===== src/rtl/fetch_unit.sv =====
// Instruction fetch: owns the PC, keeps one word read in flight and hands
// each instruction to decode through a registered slot plus a one-entry buffer.
module fetch_unit #(
    parameter logic [31:0] RESET_PC = 32'h0000_0000,
    parameter logic [31:0] NOP_INSN = 32'h0000_0013
) (
    input  logic        clk,
    input  logic        reset,
    input  logic        run,
    input  logic        stall,
    input  logic        redirect_en,
    input  logic [31:0] redirect_pc,
    output logic        imem_re,
    output logic [31:0] imem_addr,
    input  logic [31:0] imem_rdata,
    input  logic        imem_valid,
    output logic [31:0] insn,
    output logic [31:0] pc,
    output logic        insn_valid
);

    typedef enum logic [1:0] {
        IDLE,
        WAIT,
        KILL
    } state_t;

    state_t      state, state_n;
    logic [31:0] fetch_pc, fetch_pc_n;
    logic [31:0] req_pc, req_pc_n;
    logic [31:0] buf_data, buf_data_n;
    logic [31:0] buf_pc, buf_pc_n;
    logic        buf_full, buf_full_n;
    logic [31:0] insn_n, pc_n, addr_n;
    logic        valid_n, re_n;
    logic        consume, take, resp_any, issue;
    logic        unused_bits;

    assign unused_bits = ^redirect_pc[1:0];
    assign consume     = insn_valid && !stall;
    assign take        = (state == WAIT) && imem_valid;
    assign resp_any    = (state != IDLE) && imem_valid;

    always_comb begin
        state_n    = state;
        fetch_pc_n = fetch_pc;
        req_pc_n   = req_pc;
        buf_data_n = buf_data;
        buf_pc_n   = buf_pc;
        buf_full_n = buf_full;
        insn_n     = insn;
        pc_n       = pc;
        valid_n    = insn_valid;
        addr_n     = imem_addr;
        re_n       = 1'b0;
        issue      = 1'b0;

        if (redirect_en) begin
            fetch_pc_n = {redirect_pc[31:2], 2'b00};
            valid_n    = 1'b0;
            insn_n     = NOP_INSN;
            buf_full_n = 1'b0;
            // A response landing on the redirect edge closes the request.
            if (resp_any) begin
                state_n = IDLE;
            end else if (state == WAIT) begin
                state_n = KILL;
            end
        end else begin
            if (consume) begin
                if (buf_full) begin
                    insn_n     = buf_data;
                    pc_n       = buf_pc;
                    valid_n    = 1'b1;
                    buf_full_n = take;
                    buf_data_n = take ? imem_rdata : buf_data;
                    buf_pc_n   = take ? req_pc : buf_pc;
                end else if (take) begin
                    insn_n  = imem_rdata;
                    pc_n    = req_pc;
                    valid_n = 1'b1;
                end else begin
                    insn_n  = NOP_INSN;
                    valid_n = 1'b0;
                end
            end else if (take) begin
                if (!insn_valid) begin
                    insn_n  = imem_rdata;
                    pc_n    = req_pc;
                    valid_n = 1'b1;
                end else begin
                    buf_data_n = imem_rdata;
                    buf_pc_n   = req_pc;
                    buf_full_n = 1'b1;
                end
            end

            if (resp_any) begin
                state_n = IDLE;
            end

            issue = run && (state_n == IDLE) && !buf_full_n;
            if (issue) begin
                re_n       = 1'b1;
                addr_n     = fetch_pc;
                req_pc_n   = fetch_pc;
                fetch_pc_n = fetch_pc + 32'd4;
                state_n    = WAIT;
            end
        end
    end

    always_ff @(posedge clk or negedge reset) begin
        if (!reset) begin
            state      <= IDLE;
            fetch_pc   <= RESET_PC;
            req_pc     <= 32'd0;
            buf_data   <= 32'd0;
            buf_pc     <= 32'd0;
            buf_full   <= 1'b0;
            insn       <= NOP_INSN;
            pc         <= 32'd0;
            insn_valid <= 1'b0;
            imem_re    <= 1'b0;
            imem_addr  <= 32'd0;
        end else begin
            state      <= state_n;
            fetch_pc   <= fetch_pc_n;
            req_pc     <= req_pc_n;
            buf_data   <= buf_data_n;
            buf_pc     <= buf_pc_n;
            buf_full   <= buf_full_n;
            insn       <= insn_n;
            pc         <= pc_n;
            insn_valid <= valid_n;
            imem_re    <= re_n;
            imem_addr  <= addr_n;
        end
    end

endmodule


===== config.mk =====
export PLATFORM = asap7
export DESIGN_NAME = fetch_unit
export DESIGN_NICKNAME = d
export VERILOG_FILES = /design/src/rtl/fetch_unit.sv
export SDC_FILE = /design/constraint.sdc
export NUM_CORES = 1
export LEC_CHECK = 0
export ABC_AREA = 0
export BUFFER_PORTS_ARGS = -buffer_cell BUFx2_ASAP7_75t_R
export CAP_MARGIN = 5
export CORE_UTILIZATION = 62
export CORNER = TC
export DETAILED_ROUTE_END_ITERATION = 8
export GPL_TIMING_DRIVEN = 0
export PLACE_DENSITY = 0.92
export SYNTH_ARGS = -nofsm -noshare
export SYNTH_HDL_FRONTEND = slang
export SYNTH_SLANG_ARGS = --single-unit

===== constraint.sdc =====
# times in ps, capacitances in fF
create_clock -name clk -period 424 [get_ports clk]
set_input_delay 0 -clock clk [delete_from_list [all_inputs] [get_ports clk]]
set_output_delay 0 -clock clk [all_outputs]
set_load 1 [all_outputs]

==> reports/metrics.yaml, run 1 <==
place_congestion: 0.581
finalCritPeriodShare_pct: 83.7
cts_sinks: 189
critPathMaxStageDelay_ps: 77
cp_max_fo: 7
yosys_warnings: 1
wl_um: 3670
worstSetupPathType: "reg2reg"
max-clock-path-buffers: 2
hold_viol: 0
dpl.cell_count: 1380
cts.clk_slew.worst_paths_ps: 19
final-max-slew-violation-count: 0
core-area_um2: 216
fill_cells: 724
core.rowCount: 54
synth_area_per_cell_um2: 0.149
die_y_um: 16.8
pin_count: 168
worst_pin_slew_ps: 134
die-area_um2: 284
synthTopCellsByArea: "DFFASRHQNx1 (52%), NAND2x1 (7.6%), OA21x2 (6.9%), AO21x1 (5.2%), INVx1 (4.1%)"
leakage_nw: 130
drc: 0
synth-adder-area-share_pct: 0
fin_worst_skew_ps: 6.11
min_period_ps: 355
synth.top_cell.area_share_pct: 52.4
fmax_mhz: 2820
ys_top_cells_by_count: "DFFASRHQNx1 (189), INVx1 (128), NAND2x1 (118)"
synth-xor-area-share_pct: 0.128
route.vias.total: 11870
layout-drive-gt1-share_pct: 43.4
ant_nets: 0
yosys.area.top_type: "DFFASRHQNx1"
insertion_delay_ps: 87
synth-compound-area-share_pct: 23.9
path_cells: "OR5x1 -> OR3x1 -> OR2x2 -> OR5x1 -> AOI22x1 -> BUFx2"
final_net_count: 1618
crit_path_end_kind: "register"
initial_utilization_pct: 63.3
total_power_w: 0.00144
start_kind: "register"
setup_viol: 0
hold_depth: 6
r2r_cells: 6
hold_class: "in2reg"
async_flop_share_pct: 100
synth_comb_area_leader: "compound AO/OA/AOI/OAI gates"
grt_pass1_wl_um: 5750
grt-ovfl-total: 0
cts_tree: "done"
status: "completed"
cts_buffers: 17
netlist_area_um2: 137
root_buffer: "BUFx4"
grt_start_max_net_pins: 66
slew_headroom_pct: 58.1
areaGrowthSynthToFinish_pct: 36.0
viasPerCell: 7.11
grt_pass1_vias: 10999
ys.flop_type: "DFFASRHQNx1"
cts_max_level: 4
irDropWorstVdd_mv: 4.24
diodes: 0
crit_path_top_delay_cell: "DFFASRHQNx1"
rsz0062_at_grt: "no"
yosysMostFrequentCell: "DFFASRHQNx1"
pwr_density_cell_nw_per_um2: 7730
synthSimpleGateAreaFrac_pct: 15.9
cp_common_cell: "OR5x1"
synth_cell_type_count: 34
cp_data_arrival_time_ps: 421
dieWidth_um: 16.8
grtUsageTotal_pct: 15.8
ys_ff_latch: 189
critPathRequiredTime_ps: 490
max-cap-violations: 0
fin_cells: 1669
portBuffers: 161
synthCells: 918
wl_per_cell_um: 2.20
drt_pass1_iterations: 4
synth_seq_area_share_pct: 52.4
drt_iter0_drc: 266
hpwl_um: 2220
## cell usage in the layout (no fill, tap or decap), types with 10 or more instances in the layout
| cell | instances |
|---|---|
| NAND2x1 | 118 |
| DFFASRHQNx1 | 189 |
| AOI21x1 | 10 |
| OA21x2 | 92 |
| OA211x2 | 37 |
| AO21x1 | 82 |
| BUFx10 | 20 |
| TIEHIx1 | 189 |
| AND2x2 | 17 |
| OR4x1 | 18 |
| BUFx2 | 480 |
| OAI22x1 | 29 |
| NOR2x1 | 44 |
| INVx1 | 128 |
| OR3x1 | 13 |
| AO221x1 | 12 |
## kinds of logic (layout without fill, tap and decap cells)
| logic type | after synthesis | count (layout) |
|---|---|---|
| AOI/OAI and AO/OA | 295 | 295 |
| and+or+nand+nor | 239 | 239 |
| buffers and inverters | 192 | 644 |
| DFF | 189 | 189 |
| other | 2 | 193 |
| xor gates and xnor gates | 1 | 1 |
## what timing repair did
item | CTS | global route
hold buffers | 257 | 0
hold endpoints to repair | 164 | 0
setup buffers | 0 | 0
endpoints found under the setup margin | 0 | 0
## critical path: cells and delay by family (launching register included)
kind | cells | cell delay (ps)
AND/OR/NAND/NOR | 4 | 215
flip-flops | 1 | 77
buffers and inverters | 1 | 21
AO/OA/AOI/OAI | 1 | 19
## layout make-up
class                      count  area (um^2)  share of cell area (%)
tie                          193         8.44                    4.54
sequential                   189         71.6                    38.5
tap                          108         3.15                    1.69
clock buffer                  22         4.26                    2.29
clock inverter                10         1.95                    1.05
inverter                     128         5.60                    3.01
timing repair buffer         420         31.5                    16.9
buffer                        64         4.74                    2.55
multi-input combinational    535         54.6                    29.4
## power breakdown
group | switching [W] | internal (W)
clock network | 0.000211 | 0.000222
registers | 0.0000555 | 0.000555
logic | 0.000191 | 0.000203
## routing by layer
| layer | wire length (um) | global-route usage, % | part of all wire (%) | vias to the layer above |
|---|---|---|---|---|
| M1 | - | - | - | 4143 |
| M2 | 961 | 33.2 | 26 | 6226 |
| M3 | 1990 | 35.8 | 54 | 1337 |
| M4 | 600 | 4.07 | 16 | 162 |
| M5 | 119 | 3.49 | 3.2 | 2 |
| M6 | 0 | 0 | 0 | 0 |
| M7 | 0 | 0 | 0 | - |
## registers in the layout, summed over array words and instances, names as in the netlist
register    flops
buf_data       32
buf_full        1
pc             30
state           2
buf_pc         30
imem_re         1
insn           32
insn_valid      1
fetch_pc       30
req_pc         30
## path summary, 6_finish.rpt
check | to | slack (ps) | startpoint
min reg2reg | insn[18] | 57 | insn[18]
max reg2reg | fetch_pc[26] | 69 | fetch_pc[2]
max in group asynchronous | insn[4] | 343 | reset
max | fetch_pc[26] | 69 | fetch_pc[2]
min | buf_data[27] | 3 | imem_rdata[27]
min in group asynchronous | buf_data[15] | 6 | reset
## metrics by stage
| step | area (um^2) | TNS (ps) | utilization, % | hold slack [ps] | setup slack, ps |
|---|---|---|---|---|---|
| after floorplan | 145 | 0 | - | -26.7 | 121 |
| after global placement | 160 | -93.4 | 74.1 | 24.9 | -40.9 |
| after detailed placement | 161 | 0 | 74.5 | 24.2 | 90.8 |
| after CTS | 186 | 0 | 86.2 | 0.00309 | 80.7 |
| after global routing | 186 | 0 | 86.2 | 0.921 | 65.0 |
| final | 186 | 0 | 86.2 | 2.73 | 69.0 |
No activity file was read; power rests on OpenSTA's default activity.
==> run 2, diff against run 1 <==
CORE_UTILIZATION = 58   (was 62)
PLACE_DENSITY = 0.88   (was 0.92)
clock period = 330 ps   (was 424 ps; I/O delays follow)
==> reports/metrics.yaml, run 2 (synthesis results as in run 1) <==
critPathBufInv: 3  # +2
crit_path_end_kind: "register"
rsz0062_at_grt: "yes"
setup_tns_ps: -1.26  # -1.26 ps
largestRegisters: "buf_data: 32 flops, insn: 32 flops"
route.vias.total: 11503  # -3.1%
layout_common_cells: "BUFx2 (480), DFFASRHQNx1 (189), TIEHIx1 (189)"
cts_max_level: 4  # unchanged
layout-drive-gt1-share_pct: 43.8  # +0.43 points
areaGrowthSynthToFinish_pct: 36.8
wl_per_cell_um: 2.05  # -6.6%
hold_depth: 6  # unchanged
cts_buffers: 17  # unchanged
regToRegStartpoint: "insn_valid"
grt_start_max_net_pins: 59  # -11%
pre_cts_ws_ps: -0.868  # -91.7 ps
r2r_cells: 8  # +2
final-max-slew-violation-count: 0  # unchanged
diodes: 0  # unchanged
drt_iter0_drc: 347  # +30%
total_power_w: 0.00183  # +27%
die-area_um2: 301  # +6.1%
grt_pass1_vias: 10642  # -3.2%
hold_viol: 0  # unchanged
grtUsageTotal_pct: 13.9  # -1.9 points
viasPerCell: 6.83  # -4.0%
cts_tree: "done"
timing.final.ws_setup_ps: -1.25  # -70.2 ps
final_net_count: 1630  # +0.74%
max-cap-violations: 0  # unchanged
fin_worst_skew_ps: 5.70  # -0.406 ps
holdCritStartpoint: "imem_valid"
max-clock-path-buffers: 2  # unchanged
slew_headroom_pct: 62.0  # +3.9 points
irDropWorstVdd_mv: 4.25  # +0.30%
critPathRequiredTime_ps: 396  # -93 ps
core.rowCount: 56  # +3.7%
cp_common_cell: "BUFx2"
ant_nets: 0  # unchanged
hpwl_um: 2200  # -0.94%
path_cells: "OR2x2 -> AO32x1 -> AO21x1 -> INVx1 -> BUFx2 -> AND2x2 -> AO221x1 -> BUFx2"
cts_sinks: 189  # unchanged
hold_class: "in2reg"
finalCritPeriodShare_pct: 100  # +17 points
final_common_cell: "BUFx2"
insertion_delay_ps: 86  # about the same
place_congestion: 0.563  # -3.2%
pin_count: 168  # unchanged
grt_pass1_wl_um: 5430  # -5.7%
root_buffer: "BUFx4"
r2r-end: "fetch_pc[3]"
wl_um: 3460  # -5.8%
cp_max_fo: 10  # +3
setup_viol: 2  # +2
die_y_um: 17.3  # +3.0%
cts.clk_slew.worst_paths_ps: 18  # about the same
worst_pin_slew_ps: 122  # -12.6 ps
violations: "setup timing"
critPathMaxStageDelay_ps: 71  # -6 ps
start_kind: "register"
drc: 0  # unchanged
leakage_nw: 132  # +1.3%
drt_pass1_iterations: 4  # unchanged
crit_path_start: "insn_valid"
crit_path_top_delay_cell: "DFFASRHQNx1"
core-area_um2: 231  # +7.1%
crit_family: "compound AO/OA/AOI/OAI gates"
min_period_ps: 331  # -23.8 ps
pwr_density_cell_nw_per_um2: 9790  # +27%
portBuffers: 161  # unchanged
worstSetupPathType: "reg2reg"
fmax_mhz: 3020  # +7.2%
min_to: "state[0]"
cp_data_arrival_time_ps: 398  # -23 ps
rrSetupSlack_ps: -1  # -70 ps
grt-ovfl-total: 0  # unchanged
status: "finished with violations"
dieWidth_um: 17.3  # +3.0%
initial_utilization_pct: 59.1  # -4.2 points
-- run 2: power by group --
part	switching, W	leakage, nW	total (W)	internal [W]
Sequential	0.0000679	33.4	0.000781	0.000713
Clock	0.000274	7.43	0.000544	0.000270
Combinational	0.000242	91.2	0.000506	0.000264
Total	0.000584	132	0.00183	0.00125
-- run 2: worst max-delay path by stage --
stage | end | slack, ps | depth (start not counted)
2_1_floorplan | fetch_pc[26] | 27 | 5
3_3_place_gp | insn[0] | -135 | 1
3_5_place_dp | req_pc[17] | -0.9 | 8
4_1_cts | req_pc[24] | 0.5 | 8
5_1_grt | req_pc[20] | -7 | 7
6_report | fetch_pc[3] | -1 | 8
-- run 2: repair_timing --
action,4_1_cts,5_1_grt
hold buffers,260,1
endpoints found under the setup margin,26,60
setup buffers,1,6
gates cloned,0,0
gates resized for setup,1,4
hold endpoints to repair,179,1
-- run 2: layer usage --
layer	global-route usage [%]	up-vias	wire length, um
M1	-	4167	-
M3	31.4	1054	1890
M7	0.0942	-	2
M5	3.41	2	94
M2	29.7	6148	1010
M4	2.93	130	455
M6	0.0415	2	1
-- run 2: final cells by class --
type | instances | area (um^2)
Buffer | 64 | 4.81
Clock buffer | 21 | 3.99
Clock inverter | 11 | 1.85
Fill cell | 894 | 44.1
Inverter | 128 | 5.60
Multi-Input combinational cell | 535 | 54.6
Sequential cell | 189 | 71.6
Tap cell | 112 | 3.27
Tie cell | 193 | 8.44
Timing Repair Buffer | 432 | 32.7
-- run 2: metrics by stage --
stage | util [%] | area (um^2) | instances | hold WS (ps)
3_3_place_gp | 69.3 | 160 | 1382 | 24.8
5_1_grt | 80.9 | 187 | 1685 | 0.444
6_report | 80.9 | 187 | 1685 | 3.53
2_1_floorplan | - | 145 | 1109 | -26.7
3_5_place_dp | 69.8 | 161 | 1385 | 7.52
4_1_cts | 80.6 | 186 | 1678 | 0.0474
-- run 2: worst min-delay path, cell delays in order --
cell    delay (ps)
BUFx2           14
BUFx2           20
BUFx2           20
INVx1            8
BUFx2           19
AO32x1          23
